This design was run with modified .lib files in place of the original ASAP7 PDK's. Gate delays, capacitances and power were changed (see the excerpt below), so these are not the results of the original ASAP7. The PDK's .lef, .gds and wire RC files are unchanged.

File: src/rtl/umi_req_split_if.sv
// Descriptor-in / packet-descriptor-out bundle for umi_req_split.
// master = upstream/downstream environment view, slave = splitter view.
interface umi_req_split_if #(
  parameter int AW = 64
) ();
  logic          in_valid;
  logic          in_ready;
  logic [4:0]    in_opcode;
  logic [2:0]    in_size;
  logic [15:0]   in_len;
  logic [3:0]    in_qos;
  logic [1:0]    in_prot;
  logic [4:0]    in_hostid;
  logic [AW-1:0] in_dstaddr;
  logic [AW-1:0] in_srcaddr;

  logic          out_valid;
  logic          out_ready;
  logic [4:0]    out_opcode;
  logic [2:0]    out_size;
  logic [7:0]    out_len;
  logic          out_eom;
  logic [3:0]    out_qos;
  logic [1:0]    out_prot;
  logic [4:0]    out_hostid;
  logic [AW-1:0] out_dstaddr;
  logic [AW-1:0] out_srcaddr;

  modport master (
    output in_valid, in_opcode, in_size, in_len, in_qos, in_prot, in_hostid,
           in_dstaddr, in_srcaddr, out_ready,
    input  in_ready, out_valid, out_opcode, out_size, out_len, out_eom,
           out_qos, out_prot, out_hostid, out_dstaddr, out_srcaddr
  );

  modport slave (
    input  in_valid, in_opcode, in_size, in_len, in_qos, in_prot, in_hostid,
           in_dstaddr, in_srcaddr, out_ready,
    output in_ready, out_valid, out_opcode, out_size, out_len, out_eom,
           out_qos, out_prot, out_hostid, out_dstaddr, out_srcaddr
  );
endinterface

File: src/rtl/umi_req_split.sv
// Splits one UMI transaction descriptor (16-bit word count) into packet
// descriptors of at most one bus-width each, feeding the command packer.
module umi_req_split #(
  parameter int CW = 32,
  parameter int AW = 64,
  parameter int DW = 256
) (
  input  logic             clk,
  input  logic             nreset,
  umi_req_split_if.slave   req,
  output logic             busy
);

  localparam int BYTES = DW / 8;
  localparam logic [0:0] IDLE = 1'b0;
  localparam logic [0:0] BUSY = 1'b1;

  if (DW < 8 || DW > 2048 || (DW & (DW - 1)) != 0 || CW < 1) begin : g_bad_param
    $error("umi_req_split: DW must be a power of two in 8..2048 and CW >= 1");
  end

  logic [0:0]    state;
  logic [4:0]    opcode_q;
  logic [2:0]    size_q;
  logic [3:0]    qos_q;
  logic [1:0]    prot_q;
  logic [4:0]    hostid_q;
  logic [16:0]   remaining;
  logic [AW-1:0] dst_q;
  logic [AW-1:0] src_q;

  logic [11:0]   shifted;
  logic [8:0]    maxwords;
  logic [8:0]    pkt_words;
  logic          last_pkt;
  logic [AW-1:0] step;

  // Words per packet: one bus beat, but never zero when a word is wider than the bus.
  always_comb begin
    shifted   = 12'(BYTES) >> size_q;
    maxwords  = (shifted == 12'd0)   ? 9'd1   :
                (shifted > 12'd256)  ? 9'd256 : shifted[8:0];
    last_pkt  = (remaining <= {8'd0, maxwords});
    pkt_words = last_pkt ? remaining[8:0] : maxwords;
    step      = AW'(pkt_words) << size_q;
  end

  assign busy         = (state == BUSY);
  assign req.in_ready = (state == IDLE);

  // Gated by busy so the idle/reset view shows zeros rather than len=0xFF.
  assign req.out_valid   = busy;
  assign req.out_len     = busy ? 8'(pkt_words - 9'd1) : 8'd0;
  assign req.out_eom     = busy & last_pkt;
  assign req.out_opcode  = opcode_q;
  assign req.out_size    = size_q;
  assign req.out_qos     = qos_q;
  assign req.out_prot    = prot_q;
  assign req.out_hostid  = hostid_q;
  assign req.out_dstaddr = dst_q;
  assign req.out_srcaddr = src_q;

  always_ff @(posedge clk or negedge nreset) begin
    if (!nreset) begin
      state     <= IDLE;
      opcode_q  <= '0;
      size_q    <= '0;
      qos_q     <= '0;
      prot_q    <= '0;
      hostid_q  <= '0;
      remaining <= '0;
      dst_q     <= '0;
      src_q     <= '0;
    end else begin
      case (state)
        IDLE: begin
          if (req.in_valid) begin
            state     <= BUSY;
            opcode_q  <= req.in_opcode;
            size_q    <= req.in_size;
            qos_q     <= req.in_qos;
            prot_q    <= req.in_prot;
            hostid_q  <= req.in_hostid;
            remaining <= {1'b0, req.in_len} + 17'd1;
            dst_q     <= req.in_dstaddr;
            src_q     <= req.in_srcaddr;
          end
        end
        default: begin
          if (req.out_ready) begin
            if (last_pkt) begin
              state <= IDLE;
            end else begin
              remaining <= remaining - {8'd0, pkt_words};
              dst_q     <= dst_q + step;
              src_q     <= src_q + step;
            end
          end
        end
      endcase
    end
  end

endmodule

File: src/flat_wrapper.sv
// flat-port wrapper written by rule: the top's interface ports become plain ports
module umi_req_split_flat 
#(
  parameter int CW = 32,
  parameter int AW = 64,
  parameter int DW = 256
)
  (clk, nreset, busy, req_in_valid, req_in_opcode, req_in_size, req_in_len, req_in_qos, req_in_prot, req_in_hostid, req_in_dstaddr, req_in_srcaddr, req_out_ready, req_in_ready, req_out_valid, req_out_opcode, req_out_size, req_out_len, req_out_eom, req_out_qos, req_out_prot, req_out_hostid, req_out_dstaddr, req_out_srcaddr);
  umi_req_split_if #(.AW(AW)) req_i ();
  input  logic clk;
  input  logic nreset;
  output logic busy;
  input wire logic [$bits(req_i.in_valid)-1:0] req_in_valid;
  input wire logic [$bits(req_i.in_opcode)-1:0] req_in_opcode;
  input wire logic [$bits(req_i.in_size)-1:0] req_in_size;
  input wire logic [$bits(req_i.in_len)-1:0] req_in_len;
  input wire logic [$bits(req_i.in_qos)-1:0] req_in_qos;
  input wire logic [$bits(req_i.in_prot)-1:0] req_in_prot;
  input wire logic [$bits(req_i.in_hostid)-1:0] req_in_hostid;
  input wire logic [$bits(req_i.in_dstaddr)-1:0] req_in_dstaddr;
  input wire logic [$bits(req_i.in_srcaddr)-1:0] req_in_srcaddr;
  input wire logic [$bits(req_i.out_ready)-1:0] req_out_ready;
  output wire logic [$bits(req_i.in_ready)-1:0] req_in_ready;
  output wire logic [$bits(req_i.out_valid)-1:0] req_out_valid;
  output wire logic [$bits(req_i.out_opcode)-1:0] req_out_opcode;
  output wire logic [$bits(req_i.out_size)-1:0] req_out_size;
  output wire logic [$bits(req_i.out_len)-1:0] req_out_len;
  output wire logic [$bits(req_i.out_eom)-1:0] req_out_eom;
  output wire logic [$bits(req_i.out_qos)-1:0] req_out_qos;
  output wire logic [$bits(req_i.out_prot)-1:0] req_out_prot;
  output wire logic [$bits(req_i.out_hostid)-1:0] req_out_hostid;
  output wire logic [$bits(req_i.out_dstaddr)-1:0] req_out_dstaddr;
  output wire logic [$bits(req_i.out_srcaddr)-1:0] req_out_srcaddr;
  assign req_i.in_valid = req_in_valid;
  assign req_i.in_opcode = req_in_opcode;
  assign req_i.in_size = req_in_size;
  assign req_i.in_len = req_in_len;
  assign req_i.in_qos = req_in_qos;
  assign req_i.in_prot = req_in_prot;
  assign req_i.in_hostid = req_in_hostid;
  assign req_i.in_dstaddr = req_in_dstaddr;
  assign req_i.in_srcaddr = req_in_srcaddr;
  assign req_i.out_ready = req_out_ready;
  assign req_in_ready = req_i.in_ready;
  assign req_out_valid = req_i.out_valid;
  assign req_out_opcode = req_i.out_opcode;
  assign req_out_size = req_i.out_size;
  assign req_out_len = req_i.out_len;
  assign req_out_eom = req_i.out_eom;
  assign req_out_qos = req_i.out_qos;
  assign req_out_prot = req_i.out_prot;
  assign req_out_hostid = req_i.out_hostid;
  assign req_out_dstaddr = req_i.out_dstaddr;
  assign req_out_srcaddr = req_i.out_srcaddr;
  umi_req_split #(.CW(CW), .AW(AW), .DW(DW)) u_core (.clk(clk), .nreset(nreset), .req(req_i), .busy(busy));
endmodule
File: config.mk
export PLATFORM = asap7
export DESIGN_NAME = umi_req_split_flat
export DESIGN_NICKNAME = d
export VERILOG_FILES = /design/src/rtl/umi_req_split_if.sv /design/src/rtl/umi_req_split.sv /design/src/flat_wrapper.sv
export SDC_FILE = /design/constraint.sdc
export NUM_CORES = 1
export LEC_CHECK = 0
export BUFFER_PORTS_ARGS = -buffer_cell BUFx2_ASAP7_75t_R
export CAP_MARGIN = 40
export CORE_ASPECT_RATIO = 0.6
export CORE_MARGIN = 2
export CORE_UTILIZATION = 45
export CORNER = TC
export CTS_BUF_LIST = BUFx4_ASAP7_75t_R
export DETAILED_ROUTE_END_ITERATION = 8
export GPL_TIMING_DRIVEN = 1
export PLACE_DENSITY = 0.74
export SKIP_LAST_GASP = 1
export SYNTH_ARGS = -nofsm -noshare
export SYNTH_HDL_FRONTEND = slang
export SYNTH_SLANG_ARGS = --single-unit
export TC_NLDM_LIB_FILES = /design/modified/asap7sc7p5t_AO_RVT_TT_nldm_211120.lib /design/modified/asap7sc7p5t_INVBUF_RVT_TT_nldm_220122.lib /design/modified/asap7sc7p5t_OA_RVT_TT_nldm_211120.lib /design/modified/asap7sc7p5t_SIMPLE_RVT_TT_nldm_211120.lib /design/modified/asap7sc7p5t_SEQ_RVT_TT_nldm_220123.lib
File: constraint.sdc
# times in ps, capacitances in fF
create_clock -name clk -period 640 [get_ports clk]
set_input_delay 64 -clock clk [delete_from_list [all_inputs] [get_ports clk]]
set_output_delay 64 -clock clk [all_outputs]
set_load 2 [all_outputs]
File: asap7_excerpts/config.mk
# From asap7/config.mk (excerpt)
# The design's config.mk overrides what is set with ?=.
export DONT_USE_CELLS          = *x1p*_ASAP7* *xp*_ASAP7*
export DONT_USE_CELLS          += SDF* ICG*
export MIN_ROUTING_LAYER       ?= M2
export MIN_CLK_ROUTING_LAYER   ?= M4
export MAX_ROUTING_LAYER       ?= M7
File: asap7_excerpts/tech.lef
# From asap7/lef/asap7_tech_1x_201209.lef (excerpt)
LAYER M1
  TYPE ROUTING ;
  DIRECTION VERTICAL ;
  PITCH 0.036 ;
  WIDTH 0.018 ;
END M1
LAYER M2
  TYPE ROUTING ;
  DIRECTION HORIZONTAL ;
  WIDTH 0.018 ;
  PITCH 0.045 0.036 ;
END M2
LAYER M3
  TYPE ROUTING ;
  DIRECTION VERTICAL ;
  PITCH 0.036 ;
  WIDTH 0.018 ;
END M3
LAYER M4
  TYPE ROUTING ;
  DIRECTION HORIZONTAL ;
  PITCH 0.048 ;
  WIDTH 0.024 ;
END M4
LAYER M5
  TYPE ROUTING ;
  DIRECTION VERTICAL ;
  PITCH 0.048 ;
  WIDTH 0.024 ;
END M5
LAYER M6
  TYPE ROUTING ;
  DIRECTION HORIZONTAL ;
  PITCH 0.064 ;
  WIDTH 0.032 ;
END M6
LAYER M7
  TYPE ROUTING ;
  DIRECTION VERTICAL ;
  PITCH 0.064 ;
  WIDTH 0.032 ;
  TYPE ROUTING ;
  DIRECTION VERTICAL ;
END M7
# From asap7/lef/asap7sc7p5t_28_R_1x_220121a.lef (excerpt)
SITE asap7sc7p5t
  CLASS CORE ;
  SIZE 0.054 BY 0.270 ;
END asap7sc7p5t
File: asap7_excerpts/setRC.tcl
# From asap7/setRC.tcl (excerpt)
# Resistance in kohm and capacitance in fF, per um of wire. Final timing uses extracted values instead.
set_layer_rc -layer M2 -resistance 4.62311E-02 -capacitance 1.84542E-01
set_layer_rc -layer M3 -resistance 3.63251E-02 -capacitance 1.53955E-01
set_layer_rc -layer M4 -resistance 2.03083E-02 -capacitance 1.89434E-01
set_layer_rc -layer M5 -resistance 1.93005E-02 -capacitance 1.71593E-01
set_layer_rc -layer M6 -resistance 1.18619E-02 -capacitance 1.76146E-01
set_layer_rc -layer M7 -resistance 1.25311E-02 -capacitance 1.47030E-01
set_wire_rc -signal -resistance 3.23151E-02 -capacitance 1.73323E-01
set_wire_rc -clock -resistance 5.13971E-02 -capacitance 1.44549E-01
File: asap7_excerpts/modified/cells.lib
/* modified .lib: these are not the original PDK's values */
/* Excerpt of the modified library that the flow read. It holds, for a selection of cell families,
   the type with the most total area after synthesis of the first run. It also covers part of the
   worst setup path after layout of the first run. Delay tables are given for some arcs of that
   path, cut to the rows and columns near its slews and loads. Of an arc's conditions, only those
   that set its delay on the path are kept. Further tables are examples, with their first few index
   points only. All files have the units and conditions of the first. Other cells, attributes and
   tables are omitted. */
/* /design/modified/asap7sc7p5t_AO_RVT_TT_nldm_211120.lib (modified) */
library (asap7sc7p5t_AO_RVT_TT_nldm_211120) {
  delay_model : table_lookup;
  capacitive_load_unit (1,ff);
  leakage_power_unit : "1pW";
  time_unit : "1ps";
  voltage_unit : "1V";
  nom_voltage : 0.7;
  lu_table_template (delay_template_7x7_x1) {
    variable_1 : input_net_transition;
    variable_2 : total_output_net_capacitance;
  }
  cell (AO211x2_ASAP7_75t_R) {
    area : 0.23328;
    pin (Y) {
      direction : output;
      function : "(A1 * A2) + (B) + (C)";
      timing () {
        related_pin : "A1";
        timing_sense : positive_unate;
        timing_type : combinational;
        cell_fall (delay_template_7x7_x1) {
          index_1 ("40, 80");
          index_2 ("1.44, 2.88, 5.76");
          values ( \
            "23.3569, 26.1107, 30.5727", \
            "26.9559, 29.7913, 34.3621" \
          );
        }
      }
    }
    pin (A1) {
      direction : input;
      capacitance : 0.705629;
    }
    pin (A2) {
      direction : input;
      capacitance : 0.664864;
    }
    pin (B) {
      direction : input;
      capacitance : 0.639705;
    }
    pin (C) {
      direction : input;
      capacitance : 0.670698;
    }
  }
  cell (AO21x1_ASAP7_75t_R) {
    area : 0.08748;
    leakage_power () {
      value : 72.7998;
    }
    pin (Y) {
      direction : output;
      function : "(A1 * A2) + (B)";
    }
    pin (A1) {
      direction : input;
      capacitance : 0.4337;
    }
    pin (A2) {
      direction : input;
      capacitance : 0.444616;
    }
    pin (B) {
      direction : input;
      capacitance : 0.445175;
    }
  }
}
/* /design/modified/asap7sc7p5t_INVBUF_RVT_TT_nldm_220122.lib (modified) */
library (asap7sc7p5t_INVBUF_RVT_TT_nldm_211120) {
  lu_table_template (delay_template_7x7_x1) {
    variable_1 : input_net_transition;
    variable_2 : total_output_net_capacitance;
  }
  cell (BUFx2_ASAP7_75t_R) {
    area : 0.0729;
    leakage_power () {
      value : 137.79;
    }
    pin (Y) {
      direction : output;
      function : "A";
    }
    pin (A) {
      direction : input;
      capacitance : 0.470166;
    }
  }
  cell (BUFx3_ASAP7_75t_R) {
    area : 0.08748;
    pin (Y) {
      direction : output;
      function : "A";
      timing () {
        related_pin : "A";
        timing_sense : positive_unate;
        timing_type : combinational;
        cell_fall (delay_template_7x7_x1) {
          index_1 ("10, 20, 40");
          index_2 ("5.76, 11.52, 23.04, 46.08");
          values ( \
            "18.4859, 23.5571, 33.2071, 52.2618", \
            "21.2593, 26.2018, 35.843, 54.8775", \
            "26.1576, 31.2476, 40.7979, 59.8001" \
          );
        }
      }
    }
    pin (A) {
      direction : input;
      capacitance : 0.554039;
    }
  }
  cell (INVx1_ASAP7_75t_R) {
    area : 0.04374;
    leakage_power () {
      value : 53.7167;
    }
    pin (Y) {
      direction : output;
      function : "!A";
      timing () {
        related_pin : "A";
        timing_sense : negative_unate;
        timing_type : combinational;
        cell_rise (delay_template_7x7_x1) {
          index_1 ("5, 10, 20");
          index_2 ("0.72, 1.44");
          values ( \
            "6.83808, 9.74284", \
            "8.61237, 11.4997", \
            "11.4773, 15.1159" \
          );
        }
      }
    }
    pin (A) {
      direction : input;
      capacitance : 0.551736;
    }
  }
}
/* /design/modified/asap7sc7p5t_OA_RVT_TT_nldm_211120.lib (modified) */
library (asap7sc7p5t_OA_RVT_TT_nldm_211120) {
  lu_table_template (delay_template_7x7_x1) {
    variable_1 : input_net_transition;
    variable_2 : total_output_net_capacitance;
  }
  power_lut_template (power_template_7x7_x1) {
    variable_1 : input_transition_time;
    variable_2 : total_output_net_capacitance;
  }
  cell (OA211x2_ASAP7_75t_R) {
    area : 0.11664;
    pin (Y) {
      direction : output;
      function : "(A1 * B * C) + (A2 * B * C)";
      timing () {
        related_pin : "B";
        timing_sense : positive_unate;
        timing_type : combinational;
        when : "(A1 * A2 * C)";
        cell_fall (delay_template_7x7_x1) {
          index_1 ("5, 10, 20");
          index_2 ("1.44, 2.88");
          values ( \
            "30.1774, 33.6252", \
            "31.6784, 35.1552", \
            "34.5168, 37.9767" \
          );
        }
      }
    }
    pin (A1) {
      direction : input;
      capacitance : 0.449045;
    }
    pin (A2) {
      direction : input;
      capacitance : 0.475555;
    }
    pin (B) {
      direction : input;
      capacitance : 0.362307;
    }
    pin (C) {
      direction : input;
      capacitance : 0.372098;
    }
  }
  cell (OA222x2_ASAP7_75t_R) {
    area : 0.17496;
    leakage_power () {
      value : 152.213;
    }
    pin (Y) {
      direction : output;
      function : "(A1 * B1 * C1) + (A1 * B1 * C2) + (A1 * B2 * C1) + (A1 * B2 * C2) + (A2 * B1 * C1) + (A2 * B1 * C2) + (A2 * B2 * C1) + (A2 * B2 * C2)";
      internal_power () {
        related_pin : "C2";
        when : "(!A1 * A2 * !B1 * B2 * !C1)";
        rise_power (power_template_7x7_x1) {
          index_1 ("5, 10, 20");
          index_2 ("1.44, 2.88");
          values ( \
            "0.129315, 0.132067", \
            "0.129129, 0.131158", \
            "0.126472, 0.128872" \
          );
        }
      }
    }
    pin (A1) {
      direction : input;
      capacitance : 0.541945;
    }
    pin (A2) {
      direction : input;
      capacitance : 0.501796;
    }
    pin (B1) {
      direction : input;
      capacitance : 0.501029;
    }
    pin (B2) {
      direction : input;
      capacitance : 0.458999;
    }
    pin (C1) {
      direction : input;
      capacitance : 0.504603;
    }
    pin (C2) {
      direction : input;
      capacitance : 0.473972;
    }
  }
}
/* /design/modified/asap7sc7p5t_SIMPLE_RVT_TT_nldm_211120.lib (modified) */
library (asap7sc7p5t_SIMPLE_RVT_TT_nldm_211120) {
  lu_table_template (delay_template_7x7_x1) {
    variable_1 : input_net_transition;
    variable_2 : total_output_net_capacitance;
  }
  power_lut_template (power_template_7x7_x1) {
    variable_1 : input_transition_time;
    variable_2 : total_output_net_capacitance;
  }
  cell (AND2x4_ASAP7_75t_R) {
    area : 0.1458;
    pin (Y) {
      direction : output;
      function : "(A * B)";
      timing () {
        related_pin : "A";
        timing_sense : positive_unate;
        timing_type : combinational;
        cell_fall (delay_template_7x7_x1) {
          index_1 ("20, 40");
          index_2 ("2.88, 5.76");
          values ( \
            "20.2945, 22.841", \
            "25.7854, 28.33" \
          );
        }
      }
    }
    pin (A) {
      direction : input;
      capacitance : 0.981907;
    }
    pin (B) {
      direction : input;
      capacitance : 0.94696;
    }
  }
  cell (AND3x1_ASAP7_75t_R) {
    area : 0.08748;
    leakage_power () {
      value : 118.897;
    }
    pin (Y) {
      direction : output;
      function : "(A * B * C)";
    }
    pin (A) {
      direction : input;
      capacitance : 0.566165;
    }
    pin (B) {
      direction : input;
      capacitance : 0.530894;
    }
    pin (C) {
      direction : input;
      capacitance : 0.530198;
    }
  }
  cell (MAJx2_ASAP7_75t_R) {
    area : 0.13122;
    leakage_power () {
      value : 147.481;
    }
    pin (Y) {
      direction : output;
      function : "(A * B) + (A * C) + (B * C)";
      timing () {
        related_pin : "A";
        timing_sense : positive_unate;
        timing_type : combinational;
        cell_rise (delay_template_7x7_x1) {
          index_1 ("5, 10");
          index_2 ("1.44, 2.88, 5.76");
          values ( \
            "15.2645, 17.9732, 22.5723", \
            "16.3036, 19.0069, 23.6057" \
          );
        }
      }
    }
    pin (A) {
      direction : input;
      capacitance : 0.472118;
    }
    pin (B) {
      direction : input;
      capacitance : 0.890891;
    }
    pin (C) {
      direction : input;
      capacitance : 0.757618;
    }
  }
  cell (NAND2x1_ASAP7_75t_R) {
    area : 0.08748;
    leakage_power () {
      value : 100.359;
    }
    pin (Y) {
      direction : output;
      function : "(!A) + (!B)";
    }
    pin (A) {
      direction : input;
      capacitance : 0.81195;
    }
    pin (B) {
      direction : input;
      capacitance : 0.812071;
    }
  }
  cell (NAND3x1_ASAP7_75t_R) {
    area : 0.16038;
    pin (Y) {
      direction : output;
      function : "(!A) + (!B) + (!C)";
      timing () {
        related_pin : "C";
        timing_sense : negative_unate;
        timing_type : combinational;
        cell_fall (delay_template_7x7_x1) {
          index_1 ("10, 20");
          index_2 ("0.72, 1.44");
          values ( \
            "7.55488, 9.07721", \
            "8.82546, 10.4778" \
          );
        }
      }
    }
    pin (A) {
      direction : input;
      capacitance : 1.06074;
    }
    pin (B) {
      direction : input;
      capacitance : 1.03347;
    }
    pin (C) {
      direction : input;
      capacitance : 0.99056;
    }
  }
  cell (NOR2x1_ASAP7_75t_R) {
    area : 0.08748;
    leakage_power () {
      value : 59.0852;
    }
    pin (Y) {
      direction : output;
      function : "(!A * !B)";
      timing () {
        related_pin : "A";
        timing_sense : negative_unate;
        timing_type : combinational;
        cell_rise (delay_template_7x7_x1) {
          index_1 ("5, 10");
          index_2 ("0.72, 1.44");
          values ( \
            "8.07165, 10.5117", \
            "9.37932, 11.8386" \
          );
        }
      }
    }
    pin (A) {
      direction : input;
      capacitance : 0.781061;
    }
    pin (B) {
      direction : input;
      capacitance : 0.7934;
    }
  }
  cell (OR2x2_ASAP7_75t_R) {
    area : 0.08748;
    pin (Y) {
      direction : output;
      function : "(A) + (B)";
      timing () {
        related_pin : "A";
        timing_sense : positive_unate;
        timing_type : combinational;
        cell_fall (delay_template_7x7_x1) {
          index_1 ("40, 80, 160");
          index_2 ("1.44, 2.88, 5.76");
          values ( \
            "35.1086, 38.9085, 45.2323", \
            "42.6004, 46.6249, 53.1348", \
            "52.8533, 57.1826, 64.0812" \
          );
        }
      }
    }
    pin (A) {
      direction : input;
      capacitance : 0.374971;
    }
    pin (B) {
      direction : input;
      capacitance : 0.385365;
    }
  }
  cell (OR4x1_ASAP7_75t_R) {
    area : 0.10206;
    leakage_power () {
      value : 98.5979;
    }
    pin (Y) {
      direction : output;
      function : "(A) + (B) + (C) + (D)";
      internal_power () {
        related_pin : "D";
        rise_power (power_template_7x7_x1) {
          index_1 ("5, 10, 20");
          index_2 ("0.72, 1.44");
          values ( \
            "0.0990811, 0.103158", \
            "0.095914, 0.0997959", \
            "0.0918243, 0.0946461" \
          );
        }
      }
    }
    pin (A) {
      direction : input;
      capacitance : 0.441169;
    }
    pin (B) {
      direction : input;
      capacitance : 0.408373;
    }
    pin (C) {
      direction : input;
      capacitance : 0.405355;
    }
    pin (D) {
      direction : input;
      capacitance : 0.419752;
    }
  }
  cell (TIEHIx1_ASAP7_75t_R) {
    area : 0.04374;
    leakage_power () {
      value : 0.5261;
    }
    pin (H) {
      direction : output;
      function : "1";
    }
  }
  cell (XNOR2x2_ASAP7_75t_R) {
    area : 0.16038;
    leakage_power () {
      value : 153.749;
    }
    pin (Y) {
      direction : output;
      function : "(A * B) + (!A * !B)";
      timing () {
        related_pin : "B";
        timing_sense : negative_unate;
        timing_type : combinational;
        when : "!A";
        cell_rise (delay_template_7x7_x1) {
          index_1 ("10, 20, 40");
          index_2 ("1.44, 2.88, 5.76");
          values ( \
            "26.7637, 29.716, 35.1231", \
            "29.45, 32.4247, 37.833", \
            "33.9021, 36.8741, 42.2802" \
          );
        }
      }
    }
    pin (A) {
      direction : input;
      capacitance : 0.826757;
    }
    pin (B) {
      direction : input;
      capacitance : 0.799296;
    }
  }
}
/* /design/modified/asap7sc7p5t_SEQ_RVT_TT_nldm_220123.lib (modified) */
library (asap7sc7p5t_SEQ_RVT_TT_nldm_220123) {
  lu_table_template (delay_template_7x7) {
    variable_1 : input_net_transition;
    variable_2 : total_output_net_capacitance;
  }
  power_lut_template (passive_power_template_7x1) {
    variable_1 : input_transition_time;
  }
  cell (DFFASRHQNx1_ASAP7_75t_R) {
    area : 0.37908;
    leakage_power () {
      value : 242.386;
    }
    pin (QN) {
      direction : output;
      function : "IQN";
      timing () {
        related_pin : "CLK";
        timing_sense : non_unate;
        timing_type : rising_edge;
        cell_fall (delay_template_7x7) {
          index_1 ("5, 10, 20");
          index_2 ("0.72, 1.44");
          values ( \
            "55.9784, 62.2023", \
            "57.8097, 64.048", \
            "61.4022, 67.6421" \
          );
        }
      }
    }
    pin (CLK) {
      direction : input;
      capacitance : 0.449012;
      internal_power () {
        when : "(!D * !RESETN * !SETN * !QN)";
        rise_power (passive_power_template_7x1) {
          index_1 ("5, 10, 20");
          values ( \
            "0.264344, 0.261467, 0.256636" \
          );
        }
      }
    }
    pin (D) {
      direction : input;
      capacitance : 0.544829;
    }
    pin (RESETN) {
      direction : input;
      capacitance : 0.717596;
    }
    pin (SETN) {
      direction : input;
      capacitance : 1.04707;
    }
    ff (IQN,IQNN) {
      clear : "!SETN";
      clocked_on : "CLK";
      next_state : "!D";
      preset : "!RESETN";
    }
  }
}
(results with the modified .lib)
## Cells and area after synthesis of the first run, for the excerpt's cell types

Instances and area:

| cell | number | area of all instances (µm²) |
|---|---|---|
| DFFASRHQNx1 | 165 | 62.548 |
| OA222x2 | 80 | 13.997 |
| OR4x1 | 127 | 12.962 |
| BUFx2 | 128 | 9.331 |
| INVx1 | 184 | 8.048 |
| XNOR2x2 | 46 | 7.377 |
| AO21x1 | 79 | 6.911 |
| AND3x1 | 71 | 6.211 |
| NOR2x1 | 69 | 6.036 |
| NAND2x1 | 68 | 5.949 |
| OA211x2 | 30 | 3.499 |
| OR2x2 | 33 | 2.887 |
| NAND3x1 | 11 | 1.764 |
| MAJx2 | 11 | 1.443 |
| BUFx3 | 9 | 0.787 |
| AO211x2 | 3 | 0.700 |
| AND2x4 | 2 | 0.292 |
| TIEHIx1 | 1 | 0.044 |
| other types (30) | 503 | 57.372 |
| total | 1620 | 208.159 |

## Cell delays on the worst setup path of the routed design of the first run

Loads are pin plus wire capacitance. Wire resistance can move a delay away from a plain table lookup.

| launch | value |
|---|---|
| path type | register to register |
| launch clock arrival | 60.6 ps |

Arcs:

| cell | arc | edges | input wire delay (ps) | slew at the input (ps) | load (fF) | cell delay (ps) |
|---|---|---|---|---|---|---|
| DFFASRHQNx1 | CLK -> QN | rise -> fall | 0.0 | 19.8 | 1.37 | 66.9 |
| BUFx3 | A -> Y | fall -> fall | 0.1 | 28.8 | 15.64 | 29.4 |
| AND2x4 | A -> Y | fall -> fall | 5.1 | 36.7 | 2.30 | 24.3 |
| AND2x4 | B -> Y | fall -> fall | 0.1 | 7.7 | 1.40 | 14.5 |
| OR4x1 | D -> Y | fall -> fall | 0.1 | 6.0 | 1.70 | 46.3 |
| AO22x2 | B2 -> Y | fall -> fall | 0.1 | 23.4 | 2.82 | 26.3 |
| OR3x2 | A -> Y | fall -> fall | 0.2 | 12.8 | 10.16 | 58.4 |
| AO211x2 | A1 -> Y | fall -> fall | 1.5 | 51.7 | 1.89 | 25.2 |
| AO21x1 | A2 -> Y | fall -> fall | 0.1 | 10.1 | 1.36 | 17.7 |
| BUFx3 | A -> Y | fall -> fall | 0.1 | 10.9 | 9.17 | 20.8 |
| XNOR2x2 | B -> Y | fall -> rise | 2.1 | 21.7 | 3.33 | 33.5 |
| NAND3x1 | C -> Y | rise -> fall | 0.4 | 19.1 | 1.11 | 9.6 |
| OR3x1 | B -> Y | fall -> fall | 0.1 | 13.7 | 1.77 | 37.8 |
| OA21x2 | A2 -> Y | fall -> fall | 0.2 | 21.4 | 13.74 | 40.8 |
| OR2x2 | A -> Y | fall -> fall | 5.7 | 52.8 | 5.11 | 46.0 |
| OR5x1 | E -> Y | fall -> fall | 0.7 | 29.6 | 0.55 | 53.8 |
| OA211x2 | B -> Y | fall -> fall | 0.0 | 16.6 | 0.73 | 31.8 |

| end of the path | value |
|---|---|
| arrival time | 660.4 ps |
| required time | 693.0 ps |
| path slack | 32.6 ps |

(results with the modified .lib)
==> results_dict.tcl, run 1 <==
set metrics [dict create \
    rows 61 \
    use_m4_pct 5.31 \
    clockBufferDepth 2 \
    cts_buffers 17 \
    yosysTopAreaCellShare_pct 30.0 \
    die_h_um 20.7 \
    worstRegToRegCells 16 \
    post-synth-top-count-cell "INVx1" \
    area_growth_pct 15.4 \
    timing.rr.start "u_core.req.out_size[0]$_DFFE_PN0P_" \
    vias_per_cell 9.08 \
    grt_pass1_wl_um 10200 \
    hold_buffers 1 \
    m2_usage_pct 28.1 \
    async_reset_ff_share_pct 100 \
    routed_wl_um 7000 \
    initial_core_util_pct 45.6 \
    peakVddDrop_mv 1.21 \
    ant_nets 0 \
    finalCritPeriodShare_pct 94.9 \
    crit_path_cell_trace "BUFx3 -> AND2x4 -> AND2x4 -> OR4x1 -> AO22x2 -> OR3x2 -> AO211x2 -> AO21x1 -> BUFx3 -> XNOR2x2 -> NAND3x1 -> OR3x1 -> OA21x2 -> OR2x2 -> OR5x1 -> OA211x2" \
    grt_use_total_pct 12.3 \
    drt_iter0_drc 608 \
    relSlewSlack_pct 53.9 \
    startpoint_type "register" \
    dieArea_um2 656 \
    timing.critical_path.max_delay_family "simple AND/OR/NAND/NOR gates" \
    hold_violations 0 \
    synth_top_area_cell "DFFASRHQNx1" \
    m3_usage_pct 23.2 \
    vias 19800 \
    startpoint "u_core.req.out_size[0]$_DFFE_PN0P_" \
    cpPeakStageDelay_ps 67 \
    cp.arrival_ps 660 \
    yosysSeqAreaShare_pct 30.0 \
    antenna_cells 0 \
    syn-instance-count 1620 \
    crit_required_ps 693 \
    clk_latency_ps 63 \
    post_cts_resized 0 \
    clk_transition_reported_paths_ps 23 \
    slew_viol_final 0 \
    die_w_um 31.8 \
    syn_area_um2 208 \
    core-area_um2 456 \
    grt-ovfl-total 0 \
    place_ws_ps 49.8 \
    drive_gt1_share_pct 38.8 \
    dp_hpwl_um 5310 \
    yosys-top-cells-count "INVx1, DFFASRHQNx1, BUFx2, OR4x1, OR3x1" \
    rrSetupSlack_ps 33 \
    multi_input_area_um2 127 \
    timing.final.ws_setup_ps 32.6 \
    fmax_mhz 1650 \
    seq_area_um2 62.5 \
    ys.flop_type "DFFASRHQNx1" \
    r2r_end "u_core.req.out_srcaddr[55]$_DFFE_PN0P_" \
    fin_tns_setup_ps 0 \
    rsz0062_at_grt "no" \
    yosysWarnings 1 \
    endpoint "u_core.req.out_srcaddr[55]$_DFFE_PN0P_" \
    powerDensity_nw_per_um2 2360 \
    cts_tree "done" \
    dr.pass1.iters 4 \
    ys_ff_latch 165 \
    routedWlPerCell_um 3.20 \
    ys_top_cells_by_area "DFFASRHQNx1, OA222x2, OR4x1" \
    clock_sinks 165 \
    worst_slew_pin_slew_ps 148 \
    total_power_mw 0.567 \
    yosysUniqueCellTypes 48 \
    p_leak_nw 184 \
    setup_violations 0 \
    fin_crit_ps 607 \
    drv_cap 0 \
    nFillCells 2417 \
    drc_errors 0 \
    nNetsFinal 2189 \
    crit_slowest_cell "DFFASRHQNx1" \
    hold_path.class "in2async" \
    grt_max_degree 112 \
    critical_path_depth 16 \
    crit_type "reg2reg" \
    htreeDepth 4 \
    crit_buf_inv 2 \
    cts_setup_buffers 0 \
    endpoint_kind "register" \
    grt_pass1_vias 16800 \
    postSynthAreaPerCell_um2 0.128 \
    skew_ps 6.72 \
    gp_congestion 0.628 \
    root_buffer "BUFx4" \
    crit_fanout 20 \
    status "finished, final reports clean" \
    busiest_layer "M2" \
    portBuffers 325 \
    num_io_pins 326 \
]
## worst min-delay path by stage
stage / to / slack [ps] / depth (start not counted)
after CTS: u_core.req.out_dstaddr[26]$_DFFE_PN0P_ / 8 / 2
final: u_core.req.out_dstaddr[26]$_DFFE_PN0P_ / 7 / 2
after global routing: u_core.req.out_dstaddr[26]$_DFFE_PN0P_ / 4 / 2
after floorplan: u_core.busy$_DFF_PN0_ / 41 / 0
after global placement: u_core.remaining[12]$_DFFE_PN0P_ / 59 / 1
after detailed placement: u_core.remaining[12]$_DFFE_PN0P_ / 59 / 1
## state kept, by name (all words and copies together) (netlist names)
signal and cells:
u_core.req.out_dstaddr 64, u_core.req.out_srcaddr 64, u_core.remaining 17, u_core.req.out_hostid 5
u_core.req.out_opcode 5, u_core.req.out_qos 4, u_core.req.out_size 3, u_core.req.out_prot 2
u_core.busy 1
## cells in the final DEF (no fill, tap or decap), types with 17 or more instances in the layout
master,synthesis,layout
AND2x2,48,48
AND3x1,71,71
AND4x1,17,17
AO21x1,79,79
AOI21x1,28,28
BUFx2,128,325
BUFx3,9,25
BUFx4,0,18
DFFASRHQNx1,165,165
INVx1,184,183
NAND2x1,68,68
NOR2x1,69,69
NOR3x1,21,21
OA211x2,30,30
OA21x2,90,90
OA222x2,80,80
OA22x2,24,24
OAI21x1,30,30
OR2x2,33,33
OR3x1,109,109
OR4x1,127,127
OR5x1,58,58
TIEHIx1,1,165
XNOR2x2,46,46
## routing by layer
metal  wire length (µm)  vias to the layer above
M1                    -                     6676
M2                 2330                    10700
M3                 3160                     2112
M4                 1130                      358
M5                  382                        0
M6                    0                        0
M7                    0                        -
## kinds of logic after synthesis
family | synth area share, %
compound gates | 25.9
xor+xnor | 4.08
fa+ha+maj | 0.890
buf+inv | 9.11
flops | 30.0
other cells | 0.0210
simple gates | 29.9
## area by class of cell
cell class	instances	share of cell area (%)
flip-flops and latches	165	26.0
repair buffers	359	11.7
well taps	153	1.86
clock inverters	14	0.558
tie cells	165	3.00
inverters	186	3.42
clock buffers	18	0.765
multi-input cells	1126	52.7
## where the power goes
group / internal (mW) / leakage (nW) / total [mW] / switching (mW)
combinational: 0.0760 / 160 / 0.167 / 0.0907
clock: 0.0604 / 3.48 / 0.181 / 0.121
sequential: 0.199 / 20.9 / 0.219 / 0.0193
## metrics by stage
| stage | utilization, % | std cells | cell area (µm²) | hold WS [ps] |
|---|---|---|---|---|
| detailed placement | 51.9 | 2153 | 237 | 58.8 |
| floorplan | - | 1784 | 215 | 41.4 |
| CTS | 52.7 | 2186 | 240 | 7.66 |
| global route | 52.7 | 2186 | 240 | 3.67 |
| global placement | 51.6 | 2149 | 236 | 59.2 |
| finish | 52.7 | 2186 | 240 | 6.86 |
(Power assumes the default switching activity.)
==> inputs of run 2 (changes only) <==
--- a/config.mk
+++ b/config.mk
@@ -5,6 +5,7 @@
 export SDC_FILE = /design/constraint.sdc
 export NUM_CORES = 1
 export LEC_CHECK = 0
+export ABC_AREA = 1
 export BUFFER_PORTS_ARGS = -buffer_cell BUFx2_ASAP7_75t_R
 export CAP_MARGIN = 40
 export CORE_ASPECT_RATIO = 0.6
@@ -14,7 +15,7 @@
 export CTS_BUF_LIST = BUFx4_ASAP7_75t_R
 export DETAILED_ROUTE_END_ITERATION = 8
 export GPL_TIMING_DRIVEN = 1
-export PLACE_DENSITY = 0.74
+export PLACE_DENSITY = 0.73
 export SKIP_LAST_GASP = 1
 export SYNTH_ARGS = -nofsm -noshare
 export SYNTH_HDL_FRONTEND = slang
(results with the modified .lib)
==> run 2 against run 1 <==
Net effect:
- clock power is 4% lower
- sequential power grew to 2.9 times the previous value
- cell count is 22% higher
- die area is 16% higher
- first-iteration DRC count is 12% lower
- synthesized cell count is 28% higher
- flip-flop and latch count stayed put
- area after synthesis is 20% higher
- worst hold slack better by 3.6 ps
- cell area is 18% higher
- clock skew is 0.31 ps lower
- setup slack better by 0.17 ps
- highest routed layer is now M6
==> results_dict.tcl, run 2 <==
set metrics [dict create \
    fin_area_um2 282 \
    yosysSeqAreaShare_pct 25.1 \
    final_util_pct 52.3 \
    min_to "u_core.req.out_dstaddr[32]$_DFFE_PN0P_" \
    rows 66 \
    wl_m4_um 1070 \
    hold_violations 0 \
    ys.flop_type "DFFASRHQNx1" \
    routed_wl_um 7540 \
    drc_errors 0 \
    startpoint "u_core.req.out_size[2]$_DFFE_PN0P_" \
    cp.arrival_ps 647 \
    ant_nets 0 \
    crit_fanout 16 \
    root_buffer "BUFx4" \
    dp_hpwl_um 6130 \
    crit_required_ps 680 \
    rrSetupSlack_ps 33 \
    dr.pass1.iters 4 \
    peakVddDrop_mv 3.22 \
    grt_pass1_vias 19200 \
    startpoint_type "register" \
    initial_core_util_pct 46.1 \
    grt-ovfl-total 0 \
    drive_gt1_share_pct 21.6 \
    num_io_pins 326 \
    dieArea_um2 763 \
    fmax_mhz 1650 \
    post-synth-top-count-cell "OAI21x1" \
    nNetsFinal 2667 \
    die_h_um 22.2 \
    syn_area_um2 249 \
    clk_transition_reported_paths_ps 25 \
    vias 21700 \
    r2r_end "u_core.req.out_srcaddr[44]$_DFFE_PN0P_" \
    crit_path_cell_trace "INVx5 -> NOR2x2 -> NAND3x1 -> NAND2x1 -> NAND3x1 -> NOR2x2 -> AOI21x1 -> NOR2x1 -> OAI21x1 -> AOI21x1 -> FAx1 -> INVx1 -> NAND3x1 -> AOI21x1 -> NAND3x1 -> AOI21x1 -> NAND2x2 -> XOR2x1 -> NOR2x1 -> OAI21x1" \
    timing.critical_path.max_delay_family "simple AND/OR/NAND/NOR gates" \
    slew_viol_final 0 \
    hold_path.class "in2reg" \
    crit_type "reg2reg" \
    drt_iter0_drc 535 \
    ys_ff_latch 165 \
    routedWlPerCell_um 2.82 \
    crit_buf_inv 2 \
    yosysWarnings 1 \
    worst_slew_pin_slew_ps 317 \
    timing.rr.start "u_core.req.out_size[2]$_DFFE_PN0P_" \
    skew_ps 6.41 \
    cpPeakStageDelay_ps 92 \
    post_cts_resized 0 \
    final_cell_mix "BUFx2, OAI21x1, NAND2x1, INVx1, AOI21x1" \
    finalCritPeriodShare_pct 94.9 \
    grt_pass1_wl_um 11200 \
    syn-instance-count 2069 \
    drv_cap 0 \
    wl_m3_um 3390 \
    setup_violations 0 \
    status "finished, final reports clean" \
    vias_per_cell 8.10 \
    relSlewSlack_pct 0.812 \
    clk_latency_ps 63 \
    postSynthAreaPerCell_um2 0.120 \
    cts_buffers 17 \
    powerDensity_nw_per_um2 9220 \
    endpoint_kind "register" \
    clock_sinks 165 \
    synth_top_area_cell "DFFASRHQNx1" \
    wl_m2_um 2720 \
    clockBufferDepth 2 \
    holdPathStages 3 \
    total_power_mw 2.60 \
    fin_crit_ps 607 \
    area_growth_pct 13.5 \
    async_reset_ff_share_pct 100 \
    htreeDepth 4 \
    rsz0062_at_grt "no" \
    fin_tns_setup_ps 0 \
    min_from "req_in_dstaddr[32]" \
    gp_congestion 0.610 \
    hold_ws_ps 10.4 \
    yosysTopAreaCellShare_pct 25.1 \
    grt_use_total_pct 11.6 \
    cts_tree "done" \
    worstRegToRegCells 20 \
    layout_commonest_cell "BUFx2" \
    yosys-top-cells-count "OAI21x1, NAND2x1, INVx1, AOI21x1, DFFASRHQNx1" \
    antenna_cells 0 \
    p_leak_nw 173 \
    core-area_um2 540 \
    die_w_um 34.4 \
    crit_slowest_cell "DFFASRHQNx1" \
    dpl_cell_area_um2 279 \
    yosysUniqueCellTypes 39 \
    ys_top_cells_by_area "DFFASRHQNx1, OAI21x1, NAND2x1" \
    portBuffers 325 \
    grt_max_degree 71 \
]
[run 2: cell count changes after synthesis, moves of 46 or more]
| cell | before | now |
|---|---|---|
| OR3x1 | 109 | 7 |
| AOI21x1 | 28 | 181 |
| NOR2x1 | 69 | 136 |
| OR5x1 | 58 | 0 |
| OR4x1 | 127 | 1 |
| OA21x2 | 90 | 38 |
| OAI21x1 | 30 | 296 |
| AND4x1 | 17 | 63 |
| INVx1 | 184 | 275 |
| NAND2x1 | 68 | 280 |
| OA222x2 | 80 | 0 |
| NAND3x1 | 11 | 99 |
[run 2: cell families after synthesis]
group	count (synthesis)	synth area share, %
AOI/OAI and AO/OA	679	31.0
buffers and inverters	382	8.20
xor gates and xnor gates	33	2.19
adders and majority gates	5	0.322
DFF	165	25.1
other	1	0.0176
and+or+nand+nor	804	33.1
[run 2: worst max path at each step]
| stage | endpoint | slack [ps] | cells past startpoint |
|---|---|---|---|
| after floorplan | u_core.req.out_srcaddr[44]$_DFFE_PN0P_ | 184 | 20 |
| after global routing | u_core.req.out_srcaddr[44]$_DFFE_PN0P_ | 24 | 20 |
| final | u_core.req.out_srcaddr[44]$_DFFE_PN0P_ | 33 | 20 |
| after CTS | u_core.req.out_srcaddr[44]$_DFFE_PN0P_ | 52 | 20 |
| after global placement | u_core.req.out_srcaddr[44]$_DFFE_PN0P_ | 67 | 20 |
| after detailed placement | u_core.req.out_srcaddr[44]$_DFFE_PN0P_ | 52 | 20 |
[run 2: where the power goes]
group / switching [mW] / leakage (nW) / internal (mW) / total (mW)
sequential: 0.135 / 23.1 / 0.511 / 0.646
clock: 0.114 / 3.26 / 0.0602 / 0.174
combinational: 1.14 / 147 / 0.646 / 1.78
total: 1.39 / 173 / 1.22 / 2.60
[run 2: routing by layer]
metal  GRT usage, %  share of wire [%]  vias to the layer above
M3             21.8                 45                     1792
M2             26.9                 36                    11900
M7                0                  0                        -
M4             5.23                 14                      309
M6            0.254               0.25                        0
M1                -                  -                     7694
M5             2.80                4.5                       10
[run 2: cell type report]
class | count | area (µm²)
clock buffers | 19 | 1.94
clock inverters | 12 | 0.875
fillers | 2951 | 257
inverters | 280 | 12.5
multi-input cells | 1521 | 166
flip-flops and latches | 165 | 62.5
well taps | 166 | 4.84
tie cells | 165 | 7.22
repair buffers | 348 | 26.7
[run 2: through the flow]
stage	worst slack [ps]	cells
after floorplan	184	2233
after global placement	66.7	2640
after detailed placement	52.2	2642
after CTS	52.2	2675
after global routing	23.7	2676
final	32.8	2676
[run 2: timing repair]
item / 4_1_cts / 5_1_grt
setup buffers: 0 / 0
hold buffers: 2 / 0
endpoints found under the hold margin: 9 / 0
endpoints found under the setup margin: 0 / 0
[run 2: worst register-to-register path, delay by kind of cell, from the launching register on]
kind | cells | stage delay, ps
simple gates | 10 | 218
flops | 1 | 92
xor+xnor | 1 | 21
compound gates | 6 | 163
buf+inv | 2 | 63
fa+ha+maj | 1 | 31
==> inputs of run 3 (changes only) <==
--- a/config.mk
+++ b/config.mk
@@ -6,16 +6,16 @@
 export NUM_CORES = 1
 export LEC_CHECK = 0
 export ABC_AREA = 1
-export BUFFER_PORTS_ARGS = -buffer_cell BUFx2_ASAP7_75t_R
+export BUFFER_PORTS_ARGS = -buffer_cell BUFx3_ASAP7_75t_R
 export CAP_MARGIN = 40
 export CORE_ASPECT_RATIO = 0.6
 export CORE_MARGIN = 2
-export CORE_UTILIZATION = 45
+export CORE_UTILIZATION = 59
 export CORNER = TC
 export CTS_BUF_LIST = BUFx4_ASAP7_75t_R
 export DETAILED_ROUTE_END_ITERATION = 8
 export GPL_TIMING_DRIVEN = 1
-export PLACE_DENSITY = 0.73
+export PLACE_DENSITY = 0.89
 export SKIP_LAST_GASP = 1
 export SYNTH_ARGS = -nofsm -noshare
 export SYNTH_HDL_FRONTEND = slang
(results with the modified .lib)
==> run 3 against run 2 <==
Net effect:
- power rose by 3.2%
- via count increased by 0.28%
- register-to-register slack better by 19 ps
- sequential share of layout area shrank 0.34 points
- largest cell class unchanged
- largest power group unchanged
==> results_dict.tcl, run 3 (synthesis results as in run 2) <==
set metrics [dict create \
    dp_hpwl_um 5870 \
    clk_latency_ps 60 \
    endpoint "u_core.req.out_srcaddr[44]$_DFFE_PN0P_" \
    grt_use_total_pct 13.9 \
    cts_buffers 17 \
    root_buffer "BUFx4" \
    crit_type "reg2reg" \
    clk_transition_reported_paths_ps 25 \
    skew_ps 6.08 \
    grt_max_degree 91 \
    cts_setup_buffers 0 \
    fmax_mhz 1700 \
    area_growth_pct 15.3 \
    nFillCells 2081 \
    rows 58 \
    hold_path.class "in2async" \
    vias_per_cell 8.20 \
    m3_usage_pct 27.8 \
    worstRegToRegCells 21 \
    antenna_cells 0 \
    hold_ws_ps 6.89 \
    hold_buffers 0 \
    use_m4_pct 5.33 \
    powerDensity_nw_per_um2 9360 \
    nNetsFinal 2663 \
    relSlewSlack_pct 18.3 \
    die_h_um 19.9 \
    p_leak_nw 187 \
    post_cts_resized 0 \
    timing.final.ws_setup_ps 51.6 \
    grt-ovfl-total 0 \
    m2_usage_pct 31.4 \
    gp_congestion 0.640 \
    hold_violations 0 \
    fin_tns_setup_ps 0 \
    place_ws_ps 67.8 \
    startpoint_type "register" \
    grt_pass1_vias 19300 \
    clock_sinks 165 \
    drt_iter0_drc 557 \
    busiest_layer "M2" \
    routedWlPerCell_um 2.73 \
    crit_fanout 17 \
    routed_wl_um 7240 \
    grt_pass1_wl_um 10800 \
    status "finished, final reports clean" \
    crit_required_ps 679 \
    endpoint_kind "register" \
    peakVddDrop_mv 4.35 \
    num_io_pins 326 \
    drive_gt1_share_pct 21.5 \
    drv_cap 0 \
    layout_commonest_cell "BUFx3" \
    r2r_end "u_core.req.out_srcaddr[44]$_DFFE_PN0P_" \
    rsz0062_at_grt "no" \
    fin_crit_ps 588 \
    slew_viol_final 0 \
    total_power_mw 2.69 \
    finalCritPeriodShare_pct 91.9 \
    cp.arrival_ps 627 \
    die_w_um 30.5 \
    vias 21700 \
    final_cell_mix "BUFx3, OAI21x1, NAND2x1, INVx1, AOI21x1" \
    portBuffers 325 \
    worst_slew_pin_slew_ps 262 \
    drc_errors 0 \
    htreeDepth 4 \
    setup_violations 0 \
    timing.rr.start "u_core.req.out_size[2]$_DFFE_PN0P_" \
    rrSetupSlack_ps 52 \
    ant_nets 0 \
    dieArea_um2 607 \
    cts_tree "done" \
    startpoint "u_core.req.out_size[2]$_DFFE_PN0P_" \
    clockBufferDepth 2 \
    dr.pass1.iters 4 \
    core-area_um2 414 \
    initial_core_util_pct 60.1 \
]
==> run 3: worst max-delay path: stages, from the launching register on <==
cell,delay (ps)
DFFASRHQNx1,80
BUFx3,37
NAND2x1,21
OAI21x1,12
NAND2x1,18
NOR2x1,11
NAND2x1,12
NOR2x2,24
AOI21x1,53
NOR2x1,32
OAI21x1,28
AOI21x1,23
FAx1,28
INVx1,26
NAND3x1,21
AOI21x1,14
NAND3x1,23
AOI21x1,30
NAND2x2,19
XOR2x1,21
NOR2x1,10
OAI21x1,13
==> run 3: through the flow <==
step	std cells	utilization, %	area, µm²
after floorplan	2233	-	256
after global placement	2616	68.1	282
after detailed placement	2620	68.5	284
after CTS	2650	69.2	287
after global routing	2651	69.2	287
final	2651	69.2	287
==> run 3: cell type report <==
cell class	count	area, µm²	share of cell area (%)
Clock buffer	18	1.84	0.640
Clock inverter	12	1.04	0.361
Inverter	280	12.5	4.34
Multi-Input combinational cell	1521	166	57.8
Sequential cell	165	62.5	21.8
Tap cell	146	4.26	1.48
Tie cell	165	7.22	2.52
Timing Repair Buffer	344	31.7	11.0
==> run 3: where the power goes <==
part	total (mW)	switching (mW)	internal, mW
clock	0.175	0.115	0.0597
sequential	0.645	0.135	0.510
combinational	1.87	1.15	0.713
total	2.69	1.40	1.28
==> run 3: how the worst min path moves through the flow <==
| stage | from | endpoint | cells after the start |
|---|---|---|---|
| after CTS | nreset | u_core.req.out_dstaddr[45]$_DFFE_PN0P_ | 1 |
| after global routing | nreset | u_core.req.out_dstaddr[54]$_DFFE_PN0P_ | 2 |
| after detailed placement | u_core.req.out_srcaddr[14]$_DFFE_PN0P_ | u_core.req.out_srcaddr[14]$_DFFE_PN0P_ | 1 |
| after global placement | u_core.req.out_srcaddr[14]$_DFFE_PN0P_ | u_core.req.out_srcaddr[14]$_DFFE_PN0P_ | 1 |
| final | nreset | u_core.req.out_dstaddr[54]$_DFFE_PN0P_ | 2 |
| after floorplan | nreset | u_core.busy$_DFF_PN0_ | 0 |
==> run 3: layer usage <==
layer  wire length, µm  up-vias
M7                   0        -
M1                   -     7685
M5                 343        2
M3                3420     2165
M2                2260    11500
M6                   0        0
M4                1220      334
